`config.mk`:
```
export PLATFORM = ihp-sg13g2
export DESIGN_NAME = phy_rx_frame
export DESIGN_NICKNAME = d
export VERILOG_FILES = /design/src/rtl/xmit_pkg.sv /design/src/rtl/phy_rx_nibble_pack.sv /design/src/rtl/phy_rx_frame.sv
export SDC_FILE = /design/constraint.sdc
export NUM_CORES = 1
export LEC_CHECK = 0
export ABC_AREA = 1
export BUFFER_PORTS_ARGS = -buffer_cell sg13g2_buf_2
export CORE_MARGIN = 20
export CORE_UTILIZATION = 43
export DETAILED_ROUTE_END_ITERATION = 7
export GPL_TIMING_DRIVEN = 0
export HOLD_SLACK_MARGIN = 0.06
export PLACE_DENSITY_LB_ADDON = 0.15
export SYNTH_ARGS = -nofsm -noshare
export SYNTH_HDL_FRONTEND = slang
export SYNTH_SLANG_ARGS = --single-unit
```
`constraint.sdc`:
```
create_clock -name clk_phy -period 1.6 [get_ports clk_phy]
set_clock_uncertainty 0.15 [all_clocks]
set_input_delay 0.16 -clock clk_phy [delete_from_list [all_inputs] [get_ports clk_phy]]
set_output_delay 0.16 -clock clk_phy [all_outputs]
set_load 0.02 [all_outputs]
```
`src/rtl/xmit_pkg.sv`:
```
// Types and constants shared by the PHY transmit serializer and receive deframer.
// Control-word width, error-bit layout, FSM states and nibble order live here.
package xmit_pkg;

    localparam int CTRL_W = 24;
    localparam int ERR_W  = 3;

    localparam int ERR_ODD  = 0;
    localparam int ERR_RUNT = 1;
    localparam int ERR_LONG = 2;

    // Low nibble travels first on the 4-bit PHY interface.
    localparam bit NIBBLE_LO_FIRST = 1'b1;

    typedef enum logic [1:0] {
        WAIT_IDLE,
        IDLE,
        HI,
        LO
    } rx_state_t;

    function automatic logic [ERR_W-1:0] make_err(input logic odd,
                                                  input logic runt,
                                                  input logic too_long);
        logic [ERR_W-1:0] e;
        e           = '0;
        e[ERR_ODD]  = odd;
        e[ERR_RUNT] = runt;
        e[ERR_LONG] = too_long;
        return e;
    endfunction

endpackage

```
`src/rtl/phy_rx_nibble_pack.sv`:
```
// Nibble latch and byte assembly for the receive deframer.
// Produces the registered byte stream with its start-of-frame marker.
module phy_rx_nibble_pack
    import xmit_pkg::*;
(
    input  logic       clk_phy,
    input  logic       reset,
    input  logic [3:0] phy_data_in,
    input  logic       lo_load,
    input  logic       byte_en,
    input  logic       first_byte,
    output logic [7:0] byte_asm,
    output logic [7:0] f_data_out,
    output logic       f_data_valid,
    output logic       f_sof
);

    logic [3:0] lo_nib;

    assign byte_asm = NIBBLE_LO_FIRST ? {phy_data_in, lo_nib} : {lo_nib, phy_data_in};

    always_ff @(posedge clk_phy) begin
        // NOTE: the nibble latch is cleared on reset too, so an aborted frame leaves no stale half-byte.
        if (reset) begin
            lo_nib       <= '0;
            f_data_out   <= '0;
            f_data_valid <= 1'b0;
            f_sof        <= 1'b0;
        end else begin
            f_data_valid <= byte_en;
            f_sof        <= byte_en & first_byte;
            if (lo_load) lo_nib <= phy_data_in;
            if (byte_en) f_data_out <= byte_asm;
        end
    end

endmodule

```
`src/rtl/phy_rx_frame.sv`:
```
// Receive-side PHY deframer: nibble stream in, byte stream plus per-frame
// length/error/priority status out.
module phy_rx_frame
    import xmit_pkg::*;
#(
    parameter int MIN_LEN   = 8,
    parameter int MAX_LEN   = 2048,
    parameter int PRIO_BYTE = 4,
    parameter int PRIO_BIT  = 4
) (
    input  logic              clk_phy,
    input  logic              reset,
    input  logic [3:0]        phy_data_in,
    input  logic              phy_rx_en,
    output logic [7:0]        f_data_out,
    output logic              f_data_valid,
    output logic              f_sof,
    output logic [CTRL_W-1:0] f_ctrl_out,
    output logic              f_ctrl_valid,
    output logic [ERR_W-1:0]  f_err,
    output logic              f_hi_priority
);

    localparam logic [CTRL_W-1:0] MIN_C    = CTRL_W'(MIN_LEN);
    localparam logic [CTRL_W-1:0] MAX_C    = CTRL_W'(MAX_LEN);
    localparam logic [CTRL_W-1:0] PRIO_C   = CTRL_W'(PRIO_BYTE);
    localparam logic [2:0]        PRIO_IDX = 3'(PRIO_BIT);

    rx_state_t         state;
    logic [CTRL_W-1:0] byte_cnt;
    logic              long_flag;
    logic              prio_flag;

    logic       lo_load;
    logic       byte_done;
    logic       byte_en;
    logic [7:0] byte_asm;

    assign lo_load   = phy_rx_en && (state == IDLE || state == LO);
    assign byte_done = phy_rx_en && (state == HI);
    // Bytes beyond the ceiling are assembled but never forwarded.
    assign byte_en   = byte_done && (byte_cnt < MAX_C);

    phy_rx_nibble_pack u_pack (
        .clk_phy      (clk_phy),
        .reset        (reset),
        .phy_data_in  (phy_data_in),
        .lo_load      (lo_load),
        .byte_en      (byte_en),
        .first_byte   (byte_cnt == '0),
        .byte_asm     (byte_asm),
        .f_data_out   (f_data_out),
        .f_data_valid (f_data_valid),
        .f_sof        (f_sof)
    );

    always_ff @(posedge clk_phy) begin
        if (reset) begin
            state         <= WAIT_IDLE;
            byte_cnt      <= '0;
            long_flag     <= 1'b0;
            prio_flag     <= 1'b0;
            f_ctrl_out    <= '0;
            f_ctrl_valid  <= 1'b0;
            f_err         <= '0;
            f_hi_priority <= 1'b0;
        end else begin
            f_ctrl_valid <= 1'b0;
            case (state)
                WAIT_IDLE: begin
                    if (!phy_rx_en) state <= IDLE;
                end
                IDLE: begin
                    if (phy_rx_en) begin
                        state     <= HI;
                        byte_cnt  <= '0;
                        long_flag <= 1'b0;
                        prio_flag <= 1'b0;
                    end
                end
                HI: begin
                    if (phy_rx_en) begin
                        state <= LO;
                        if (byte_cnt < MAX_C) begin
                            byte_cnt <= byte_cnt + 1'b1;
                            if (byte_cnt == PRIO_C) prio_flag <= byte_asm[PRIO_IDX];
                        end else begin
                            long_flag <= 1'b1;
                        end
                    end else begin
                        // Trailing low nibble is simply dropped; count already excludes it.
                        state         <= IDLE;
                        f_ctrl_valid  <= 1'b1;
                        f_ctrl_out    <= byte_cnt;
                        f_err         <= make_err(1'b1, byte_cnt < MIN_C, long_flag);
                        f_hi_priority <= prio_flag;
                    end
                end
                LO: begin
                    if (phy_rx_en) begin
                        state <= HI;
                    end else begin
                        state         <= IDLE;
                        f_ctrl_valid  <= 1'b1;
                        f_ctrl_out    <= byte_cnt;
                        f_err         <= make_err(1'b0, byte_cnt < MIN_C, long_flag);
                        f_hi_priority <= prio_flag;
                    end
                end
                default: state <= WAIT_IDLE;
            endcase
        end
    end

endmodule
```
# [Word-level counts from Yosys, hierarchy flattened]
# Index checks and enable logic that the tools add are counted.
[totals] regBits=71 input_bits=7 elab_cells=67
[classes] add_sub_neg=1 order_cmp=2 n_eq_ne=12 muxes=21 bitwise=3 reduce_logical=16
[op_table] op="two-way mux 24 bit" count=3
[op_table] op="one-hot mux 24 bit (2 select lines)" count=1
[op_table] op="adder 24 x 1 -> 24 bit, second input constant" count=1
[op_table] op="equality test 24 x 3 -> 1 bit, second input constant" count=1
[op_table] op="logical NOT 24 bit" count=1
[op_table] op="less-than comparator 24 x 12 -> 1 bit, second input constant" count=1
[op_table] op="less-than comparator 24 x 4 -> 1 bit, second input constant" count=1
[op_table] op="inequality test 2 bit, second input constant" count=6
[op_table] op="two-way mux 2 bit" count=4
[op_table] op="one-hot mux 2 bit (4 select lines)" count=1
[op_table] op="AND reduction 4 bit" count=2
[op_table] op="two-way mux 1 bit" count=7
[op_table] op="two-way mux 3 bit" count=2
[op_table] op="one-hot mux 3 bit (2 select lines)" count=1
[op_table] op="AND reduction 5 bit" count=1
[op_table] op="equality test 2 bit, second input constant" count=2
[op_table] op="inequality test 2 x 1 -> 1 bit, second input constant" count=2
[op_table] op="one-hot mux 1 bit (2 select lines)" count=2
[op_table] op="AND reduction 2 bit" count=2
[op_table] op="nonzero test 2 bit" count=2
[op_table] op="OR reduction 2 bit" count=2
[op_table] op="logical AND 1 bit" count=3
[op_table] op="AND reduction 3 bit" count=1
[op_table] op="equality test 2 x 1 -> 1 bit, second input constant" count=1
[op_table] op="other kinds (4)" count=5

# [Logic depth before layout (Yosys ltp)]
# Gate-level depths: netlist of run 1.
[depth] depth_word=5 mapped_depth=9 ltp_nobuf=9

# [By module]
# Synthesis of run 1 repeated with hierarchy kept, for this count alone.
[unflattened] cells_unflattened=370 area_unflattened_um2=5909.5
[by_module_without_submodules] module="phy_rx_frame" n_inst=1 cells_each=280 area_each_um2=4610.4
[by_module_without_submodules] module="phy_rx_nibble_pack" n_inst=1 cells_each=90 area_each_um2=1299.1

# [Least setup slack after synthesis of run 1]
# No wires, ideal clock.
[synth_timing] path_type="register -> register" from="register byte_cnt[15]" to="register prio_flag" setup_time_ps=118 arrival_ps=817 t_required_ps=1332 setup_slack_ps=516 stages_incl_launch_ff=10 path_buffers=0 period_less_slack_ps=1084 path_cell_list="dfrbpq_1 > inv_4 > nand3_1 > nor2_2 > nand2_2 > nor2b_2 > nand2_2 > nand2_1 > nand2_1 > nor2b_1"
[synth_via] elab_chain_cells=3
[synth_rtl] item="from (decl)" line="phy_rx_frame.sv:30" text="logic [CTRL_W-1:0] byte_cnt;"
[synth_rtl] item="from (signal assigned)" line="phy_rx_frame.sv:85" text="byte_cnt <= byte_cnt + 1'b1;"
[synth_rtl] item="less-than comparator 24 x 12 -> 1 bit / equality test 24 x 3 -> 1 bit (equally long branches)" line="phy_rx_frame.sv:84, phy_rx_frame.sv:86"
[synth_rtl] item="inequality test 2 x 1 -> 1 bit (no line)"
[synth_rtl] item="AND reduction 5 bit (no line) *"
[synth_rtl] item="to (signal assigned)" line="phy_rx_frame.sv:86" text="if (byte_cnt == PRIO_C) prio_flag <= byte_asm[PRIO_IDX];"
[synth_rtl] item="to (decl)" line="phy_rx_frame.sv:32" text="logic prio_flag;"
# Every way passes the cells marked *; elsewhere a longest branch is shown, timed or not.
# A chain may end at the register's enable or synchronous reset.

==> reports/summary.txt, run 1 <==
Initial Util = 44.49%
CTS Sinks = 71
Nets = 483
Relative slew slack = 91.25%
CP max-delay cell = dlygate4sd3_1
P&R area growth vs syn = 28.96%
Maxcap violations = 0
Worst-Margin Slew = 0.2194 ns
Crit Path Max Fanout = 8
Worst path depth = 9
Post-synthesis instance area = 5501 um^2
Crit Reg-Reg Endpoint = byte_cnt[9]
Register area = 3478 um^2
WP data arrival = 1.49 ns
Gpl congestion = 0.4802
Top cells by area, synth = dfrbpq_1 63%, a21oi_1 8.1%, o21ai_1 6.8%
Setup Crit Path Kind = input pin to flip-flop
Metal3 Wirelength = 4.221 mm
Crit-path cells = dlygate4sd3_1, buf_2, buf_1, buf_1, nor2_1, buf_1, buf_1, nand2_1, a21oi_1
Most used cell along the critical path = buf_1
Htree depth = 4
Cell variety after synth = 23
Sequential-to-total area share from yosys stat = 63.23%
Layout Cells excl Fill = 483
Max Slew Vio Count = 0
Pwr dens = 545.8 nW/um^2
Delay-heaviest family, CP = buffers and inverters
CTS tree = built
Synth Instances = 319
CTS root buf = buf_4
Worst path max stage delay = 0.36 ns
Clock latency on the worst-skew pair = 0.33 ns
WL Metal2 = 5.782 mm
First DRT Iteration DRCs = 138
Worst Path Required = 1.65 ns
Vias per std cell = 4.996
CP endpoint kind = flip-flop
Fin area = 7094 um^2
DP HPWL = 7.928 mm
Setup WS post-layout = 0.1675 ns
DRT antenna net count = 0
Vias = 2413
#FFs+latches synth = 71
Share of cells above drive strength 1 = 16.36%
Antenna violations before repair = 0
Final hold violation count = 0
Worst r2r src = byte_cnt[15]
Die Height = 153.1 um
Combined area of the multi-input logic cells = 1629 um^2
Avg WL per Cell = 20.93 um
Cell Area, Placed = 6534 um^2
Row Count = 29
Max layer used = Metal4
Crit path launch type = input pin
Synth warn = 1
Port buffer count = 45
Pin count of the biggest net entering global routing = 17
CTS Buf Count = 17
Io pins = 46
TritonRoute pass-1 iters = 4
RSZ-0062 raised after global routing = false
Worst Setup EP = byte_cnt[9]
Tap cells = 0
Die W = 153.1 um
Max-fanout violation count = 1
Period utilization = 89.53%
ANT cells = 0
VDD IR max = 6.027 mV
Worst path bufs/invs = 6
Leading area contributor after synthesis = dfrbpq_1
GR Overflow Total = 0
Total negative slack = 0 ns
Critical path origin = reset
Tot Pwr = 3.872 mW
Inst Count DP = 450
Vias in the first global route = 2634
Mean Syn Cell Area = 17.25 um^2
HP Class = flip-flop to flip-flop
Violated checks = max-fanout violations
WL final = 10.11 mm
Worst R2R Path Depth = 9
Share of Yosys cell area claimed by the top area cell type = 63.23%
Die ar. = 23440 um^2
Detailed-route DRC error count = 0
Final setup fails = 0
Routed wl Metal4 = 104 um
P_leak = 356.3 nW
Clock-pin slew on the worst setup and hold paths = 0.03 ns
Global-route wire length before repair = 16.73 mm
Core area = 12370 um^2
Fill cell count = 714
Pre-CTS WS = 0.1169 ns
GRT Util Overall = 6.287%
Status = finished with violations
Highest-count cells in the layout ignoring fill and taps = 71 x dfrbpq_1, 71 x tiehi, 50 x inv_1
Reg-to-reg slack, setup = 0.19 ns
Max Clock Freq = 698.1 MHz
Final Critical Period = 1.432 ns
CTS max path bufs = 2
[cell usage after synthesis]
| master | count |
|---|---|
| a21oi_1 | 49 |
| a22oi_1 | 1 |
| and2_1 | 3 |
| buf_1 | 12 |
| buf_2 | 3 |
| buf_8 | 1 |
| dfrbpq_1 | 71 |
| inv_1 | 41 |
| inv_2 | 1 |
| inv_4 | 2 |
| nand2_1 | 31 |
| nand2_2 | 4 |
| nand2b_1 | 2 |
| nand2b_2 | 1 |
| nand3_1 | 8 |
| nor2_1 | 22 |
| nor2_2 | 2 |
| nor2b_1 | 4 |
| nor2b_2 | 1 |
| nor3_1 | 16 |
| nor4_1 | 2 |
| o21ai_1 | 41 |
| tiehi | 1 |
[state kept, by name (all words and copies together) (netlist names)]
signal,flops
f_ctrl_valid,1
state,2
long_flag,1
u_pack.f_data_valid,1
u_pack.f_sof,1
f_hi_priority,1
byte_cnt,24
u_pack.lo_nib,4
prio_flag,1
u_pack.f_data_out,8
f_ctrl_out,24
f_err,3
[timing repair]
item / in CTS / in global routing
endpoints found under the setup margin: 0 / 6
gates resized for setup: 0 / 2
hold buffers: 7 / 0
setup buffers: 0 / 0
hold endpoints to repair: 20 / 0
[cell families (layout without fill, tap and decap cells)]
family / after synthesis / count (layout) / synth area share [%]
and+or+nand+nor: 96 / 96 / 14.51
AOI/OAI and AO/OA: 91 / 91 / 15.04
other: 1 / 71 / 0.1319
buffers and inverters: 60 / 154 / 7.091
DFF: 71 / 71 / 63.23
[power by group]
part	internal [mW]	switching (mW)	total, mW
logic	0.0561	0.103	0.159
registers	2.45	0.0119	2.46
clock network	0.769	0.486	1.26
total	3.27	0.602	3.87
[per-layer routing]
layer | vias to the layer above | GRT usage [%]
Metal5 | - | 0
Metal4 | 0 | 0
Metal2 | 1043 | 16.32
Metal1 | 1353 | -
Metal3 | 17 | 9.644
[metrics by stage]
stage                     hold slack (ns)  utilization (%)
after CTS                          0.1306            57.33
after detailed placement           0.1224            52.84
after global placement             0.1223            51.90
after global routing               0.1450            57.37
final                              0.1325            57.37
after floorplan                   0.08957                -
[worst min-delay path, cell delays in order (launching register included)]
cell and delay, ns:
dfrbpq_1 0.17, inv_2 0.04, nor3_1 0.04
[worst min path at each step]
stage	start	to	slack, ns	cells after the start
floorplan	phy_rx_en	state[0]	0.09	1
global placement	byte_cnt[13]	byte_cnt[13]	0.12	2
detailed placement	byte_cnt[13]	byte_cnt[13]	0.12	2
CTS	byte_cnt[13]	byte_cnt[13]	0.13	2
global route	byte_cnt[13]	byte_cnt[13]	0.14	2
finish	byte_cnt[13]	byte_cnt[13]	0.13	2
[final cells by class]
type	count	area share, %
inverters	44	3.555
flip-flops and latches	71	49.03
clock buffers	17	5.524
multi-input cells	187	22.97
clock inverters	9	0.6905
repair buffers	68	9.028
plain buffers	16	1.944
tie cells	71	7.263
Note: power is estimated with default switching activity, not from simulation.
==> run 2: changes to the inputs <==
--- a/config.mk
+++ b/config.mk
@@ -7,12 +7,12 @@
 export LEC_CHECK = 0
 export ABC_AREA = 1
 export BUFFER_PORTS_ARGS = -buffer_cell sg13g2_buf_2
-export CORE_MARGIN = 20
+export CORE_MARGIN = 17
 export CORE_UTILIZATION = 43
 export DETAILED_ROUTE_END_ITERATION = 7
 export GPL_TIMING_DRIVEN = 0
 export HOLD_SLACK_MARGIN = 0.06
-export PLACE_DENSITY_LB_ADDON = 0.15
+export PLACE_DENSITY_LB_ADDON = 0.25
 export SYNTH_ARGS = -nofsm -noshare
 export SYNTH_HDL_FRONTEND = slang
 export SYNTH_SLANG_ARGS = --single-unit
==> run 2 against run 1 <==
The run still ends with max-fanout violations unresolved. Sequential cell count stayed put. Register-to-register slack barely moved. Sequential share of layout area down 0.11 points. Global-route usage rose by 0.37 points. Critical path depth unchanged. Via count shrank 0.12%. Clock power about the same. Design area up 0.23%. Worst hold slack gained 0.00058 ns. Power about the same. Sequential power is essentially flat.
==> reports/summary.txt, run 2 (synthesized netlist as in run 1, its figures left out) <==
CTS Buf Count = 17 (unchanged)
Setup Crit Path Kind = input pin to flip-flop (unchanged)
Avg WL per Cell = 20.49 um (was 20.93 um)
WL final = 9.915 mm (was 10.11 mm)
TritonRoute pass-1 iters = 4 (unchanged)
Relative slew slack = 90.86% (was 91.25%)
Crit Path Max Fanout = 8 (unchanged)
Max-fanout violation count = 1 (unchanged)
CTS tree = built (unchanged)
Io pins = 46 (unchanged)
Vias = 2410 (was 2413)
Die ar. = 21640 um^2 (was 23440 um^2)
P_leak = 361.8 nW (was 356.3 nW)
Die W = 147.1 um (was 153.1 um)
Total negative slack = 0 ns (unchanged)
Max Slew Vio Count = 0 (unchanged)
Tap cells = 0 (unchanged)
CTS max path bufs = 2 (unchanged)
Global-route wire length before repair = 16.02 mm (was 16.73 mm)
First DRT Iteration DRCs = 99 (was 138)
WP data arrival = 1.48 ns (was 1.49 ns)
Vias in the first global route = 2577 (was 2634)
DRT antenna net count = 0 (unchanged)
Clock-pin slew on the worst setup and hold paths = 0.03 ns (about the same)
Vias per std cell = 4.979 (was 4.996)
Crit path launch type = input pin (unchanged)
Highest-count cells in the layout ignoring fill and taps = 71 x dfrbpq_1, 71 x tiehi, 50 x inv_1 (unchanged)
Initial Util = 44.49% (unchanged)
Gpl congestion = 0.4630 (was 0.4802)
Max Clock Freq = 698.3 MHz (was 698.1 MHz)
Most heavily used metal layer in global routing = Metal2 (unchanged)
Pin count of the biggest net entering global routing = 17 (unchanged)
Pwr dens = 544.6 nW/um^2 (was 545.8 nW/um^2)
Worst Path Required = 1.65 ns (about the same)
Clock latency on the worst-skew pair = 0.33 ns (about the same)
Crit-path cells = dlygate4sd3_1, buf_2, buf_1, buf_1, nor2_1, buf_1, buf_1, nand2_1, a21oi_1 (unchanged)
Setup WS post-layout = 0.1679 ns (was 0.1675 ns)
DP HPWL = 7.677 mm (was 7.928 mm)
Status = finished with violations (unchanged)
Detailed-route DRC error count = 0 (unchanged)
Worst path max stage delay = 0.36 ns (about the same)
Die Height = 147.1 um (was 153.1 um)
Port buffer count = 45 (unchanged)
CTS root buf = buf_4 (unchanged)
Share of cells above drive strength 1 = 16.32% (was 16.36%)
Htree depth = 4 (unchanged)
Final setup fails = 0 (unchanged)
VDD IR max = 7.771 mV (was 6.027 mV)
P&R area growth vs syn = 29.25% (was 28.96%)
RSZ-0062 raised after global routing = false (unchanged)
Fill cell count = 692 (was 714)
ANT cells = 0 (unchanged)
CP max-delay cell = dlygate4sd3_1 (unchanged)
Antenna violations before repair = 0 (unchanged)
HP Class = flip-flop to flip-flop (unchanged)
Violated checks = max-fanout violations (unchanged)
CP endpoint kind = flip-flop (unchanged)
Worst-Margin Slew = 0.2292 ns (was 0.2194 ns)
Final hold violation count = 0 (unchanged)
Metal4 Use GR = 0% (unchanged)
Row Count = 29 (unchanged)
Period utilization = 89.51% (was 89.53%)
Pre-CTS WS = 0.09768 ns (was 0.1169 ns)
GR Overflow Total = 0 (unchanged)
GR Metal2 Demand/Resource = 16.90% (was 16.32%)
Most used cell along the critical path = buf_1 (unchanged)
Nets = 484 (was 483)
Setup repair bufs after CTS = 0 (unchanged)
CTS Sinks = 71 (unchanged)
Maxcap violations = 0 (unchanged)
GRT Util Overall = 6.656% (was 6.287%)
Final Critical Period = 1.432 ns (about the same)
Biggest regs = byte_cnt: 24 flops, f_ctrl_out: 24 flops, u_pack.f_data_out: 8 flops (unchanged)
Core area = 12370 um^2 (unchanged)
Routing usage on Metal3 = 10.47% (was 9.644%)
run 2: cell count changes in the layout (fill, tap and decap cells not counted):
cell and delta:
dlygate4sd3_1 +1
run 2: report_power, final:
part	switching, mW	total (mW)	internal, mW
Sequential	0.0118	2.46	2.45
Combinational	0.103	0.160	0.0575
Clock	0.486	1.25	0.769
run 2: final timing paths:
path                                           start                    to  slack [ns]  depth (start not counted)
worst max-delay path                           reset           byte_cnt[5]        0.17                          9
worst min-delay path            u_pack.f_data_out[1]  u_pack.f_data_out[1]        0.13                          2
worst max register to register          byte_cnt[15]             prio_flag        0.19                         10
worst min register to register  u_pack.f_data_out[1]  u_pack.f_data_out[1]        0.13                          2
run 2: cell type report:
type	count	area, um^2	share of cell area (%)
repair buffers	69	656.8	9.237
clock inverters	9	48.99	0.6890
clock buffers	17	391.9	5.512
multi-input cells	187	1629	22.91
tie cells	71	515.3	7.247
plain buffers	16	137.9	1.939
inverters	44	252.2	3.547
flip-flops and latches	71	3478	48.92
run 2: what timing repair did:
item	4_1_cts	5_1_grt
hold endpoints to repair	19	0
hold buffers	8	0
endpoints found under the setup margin	0	9
resized for setup	0	2
run 2: worst max-delay path, delay by kind of cell:
kind / cells / cell delay (ns)
AO/OA/AOI/OAI: 1 / 0.09
buffers and inverters: 6 / 1.02
AND/OR/NAND/NOR: 2 / 0.21
run 2: metal layers:
metal / up-vias / routed length (um) / part of all wire, %
Metal5: - / 0 / 0
Metal4: 0 / 68 / 0.69
Metal3: 17 / 4198 / 42
Metal2: 1043 / 5648 / 57
Metal1: 1350 / - / -
run 2: through the flow:
stage / std cells / area (um^2) / total power, mW / util [%] / hold slack (ns)
after global placement: 434 / 6418 / 2.616 / 51.90 / 0.1224
after CTS: 484 / 7105 / 3.898 / 57.46 / 0.1365
after detailed placement: 450 / 6534 / 2.627 / 52.84 / 0.1271
final: 484 / 7111 / 3.872 / 57.51 / 0.1330
after global routing: 484 / 7111 / 3.993 / 57.51 / 0.1487
after floorplan: 389 / 6009 / 2.571 / - / 0.08957
==> run 3: changes to the inputs <==
--- a/config.mk
+++ b/config.mk
@@ -9,6 +9,7 @@
 export BUFFER_PORTS_ARGS = -buffer_cell sg13g2_buf_2
 export CORE_MARGIN = 17
 export CORE_UTILIZATION = 43
+export CTS_BUF_LIST = sg13g2_buf_16
 export DETAILED_ROUTE_END_ITERATION = 7
 export GPL_TIMING_DRIVEN = 0
 export HOLD_SLACK_MARGIN = 0.06
==> run 3 against run 2 <==
The run still ends with max-fanout violations unresolved. Utilization is 2.8 points higher. Sequential power hardly changed. Cell count is 0.41% lower. Sequential cell count stayed put. Largest cell class unchanged.
==> reports/summary.txt, run 3 (synthesized netlist as in run 1, its figures left out) <==
Share of cells above drive strength 1 = 16.39% (was 16.32%)
Worst Path Required = 1.53 ns (was 1.65 ns)
Final Critical Period = 1.483 ns (was 1.432 ns)
Relative slew slack = 91.14% (was 90.86%)
Htree depth = 4 (unchanged)
Final hold violation count = 0 (unchanged)
WL Metal2 = 5.548 mm (was 5.648 mm)
Max-fanout violation count = 1 (unchanged)
Die Height = 147.1 um (unchanged)
Setup Crit Path Kind = input pin to flip-flop (unchanged)
RSZ-0062 raised after global routing = false (unchanged)
WP data arrival = 1.41 ns (was 1.48 ns)
Final setup fails = 0 (unchanged)
Nets = 482 (was 484)
Global-route wire length before repair = 15.98 mm (was 16.02 mm)
Status = finished with violations (unchanged)
Crit path launch type = input pin (unchanged)
Vias = 2398 (was 2410)
Worst Hold Depth = 2 (unchanged)
Most heavily used metal layer in global routing = Metal2 (unchanged)
Highest-count cells in the layout ignoring fill and taps = 71 x dfrbpq_1, 71 x tiehi, 50 x inv_1, 50 x buf_2, 49 x a21oi_1 (was 71 x dfrbpq_1, 71 x tiehi, 50 x inv_1)
CTS Buf Count = 17 (unchanged)
Max Slew Vio Count = 0 (unchanged)
First DRT Iteration DRCs = 109 (was 99)
Row Count = 29 (unchanged)
Max Clock Freq = 674.5 MHz (was 698.3 MHz)
Core area = 12370 um^2 (unchanged)
Vias in the first global route = 2586 (was 2577)
Final Core Density = 60.29% (was 57.51%)
Die W = 147.1 um (unchanged)
Fill cell count = 645 (was 692)
Cell Area, Placed = 6534 um^2 (unchanged)
Port buffer count = 45 (unchanged)
P_leak = 355.3 nW (was 361.8 nW)
Crit Path Max Fanout = 8 (unchanged)
CTS tree = built (unchanged)
Routing usage on Metal3 = 10.44% (was 10.47%)
Die ar. = 21640 um^2 (unchanged)
Total negative slack = 0 ns (unchanged)
Biggest regs = byte_cnt: 24 flops, f_ctrl_out: 24 flops, u_pack.f_data_out: 8 flops (unchanged)
VDD IR max = 9.047 mV (was 7.771 mV)
Io pins = 46 (unchanged)
ANT cells = 0 (unchanged)
Clock-pin slew on the worst setup and hold paths = 0.02 ns (was 0.03 ns)
CTS Sinks = 71 (unchanged)
CP endpoint kind = flip-flop (unchanged)
TritonRoute pass-1 iters = 4 (unchanged)
Period utilization = 92.66% (was 89.51%)
Fin area = 7455 um^2 (was 7111 um^2)
Worst-Margin Slew = 0.2221 ns (was 0.2292 ns)
Reg-to-reg slack, setup = 0.18 ns (was 0.19 ns)
WHS = 0.1306 ns (was 0.1330 ns)
Initial Util = 44.49% (unchanged)
Worst R2R Path Depth = 10 (unchanged)
GRT Util Overall = 6.624% (was 6.656%)
DP HPWL = 7.677 mm (unchanged)
Critical path origin = reset (unchanged)
Tap cells = 0 (unchanged)
Gpl congestion = 0.4630 (unchanged)
Metal4 Use GR = 0% (unchanged)
WL final = 9.856 mm (was 9.915 mm)
Violated checks = max-fanout violations (unchanged)
Clock latency on the worst-skew pair = 0.21 ns (was 0.33 ns)
GR Overflow Total = 0 (unchanged)
Maxcap violations = 0 (unchanged)
Routed wl Metal4 = 110 um (was 68 um)
Crit Reg-Reg Endpoint = prio_flag (unchanged)
Pin count of the biggest net entering global routing = 17 (unchanged)
HP Class = flip-flop to flip-flop (unchanged)
CTS max path bufs = 2 (unchanged)
GR Metal2 Demand/Resource = 16.79% (was 16.90%)
Worst r2r src = byte_cnt[14] (was byte_cnt[15])
Vias per std cell = 4.975 (was 4.979)
Detailed-route DRC error count = 0 (unchanged)
P&R area growth vs syn = 35.52% (was 29.25%)
Antenna violations before repair = 0 (unchanged)
DRT antenna net count = 0 (unchanged)
Metal3 Wirelength = 4.192 mm (was 4.198 mm)
CTS root buf = buf_16 (was buf_4)
Avg WL per Cell = 20.45 um (was 20.49 um)
Worst Setup EP = byte_cnt[5] (unchanged)
Pwr dens = 640.6 nW/um^2 (was 544.6 nW/um^2)
[run 3: cell count changes in the layout (fill, tap and decap cells not counted)]
cell	previous run	this run
buf_16	0	17
buf_8	17	1
dlygate4sd3_1	8	6
nor2_2	3	2
buf_2	49	50
nor2_1	21	22
buf_1	27	26
buf_4	1	0
[run 3: worst min-delay path by stage]
stage / start / end
after CTS: byte_cnt[13] / byte_cnt[13]
after floorplan: phy_rx_en / state[0]
after global routing: byte_cnt[13] / byte_cnt[13]
after detailed placement: byte_cnt[13] / byte_cnt[13]
final: u_pack.f_data_out[1] / u_pack.f_data_out[1]
after global placement: byte_cnt[13] / byte_cnt[13]
[run 3: cell type report]
class	instances	area, um^2	area share (%)
multi-input cells	187	1626	21.81
inverters	44	252.2	3.383
tie cells	71	515.3	6.912
plain buffers	16	137.9	1.850
repair buffers	67	626.0	8.396
clock inverters	9	48.99	0.6571
flip-flops and latches	71	3478	46.65
clock buffers	17	771.1	10.34
[run 3: timing repair]
item,in CTS,in global routing
endpoints found under the hold margin,12,0
setup buffers,0,0
endpoints found under the setup margin,0,7
hold buffers,6,0
gates resized for setup,0,2
[run 3: metrics by stage]
| step | power (mW) | instances | setup slack (ns) |
|---|---|---|---|
| detailed placement | 2.627 | 450 | 0.09768 |
| CTS | 4.801 | 482 | 0.05405 |
| finish | 4.776 | 482 | 0.1175 |
| floorplan | 2.571 | 389 | 0.5155 |
| global placement | 2.616 | 434 | 0.3013 |
| global route | 4.902 | 482 | 0.01896 |
[run 3: power breakdown]
part	switching, mW	internal (mW)
sequential	0.0119	2.45
clock	0.609	1.55
combinational	0.102	0.0550
total	0.722	4.05
[run 3: routing by layer]
layer | up-vias | share of wire (%)
Metal1 | 1351 | -
Metal2 | 1025 | 56
Metal5 | - | 0.061
Metal4 | 2 | 1.1
Metal3 | 20 | 43
[run 3: worst max-delay path: stages]
cell and delay [ns]:
dlygate4sd3_1 0.36, buf_2 0.08, buf_1 0.09, buf_1 0.17, nor2_1 0.13, buf_1 0.13
buf_2 0.14, nand2_1 0.07, a21oi_1 0.08
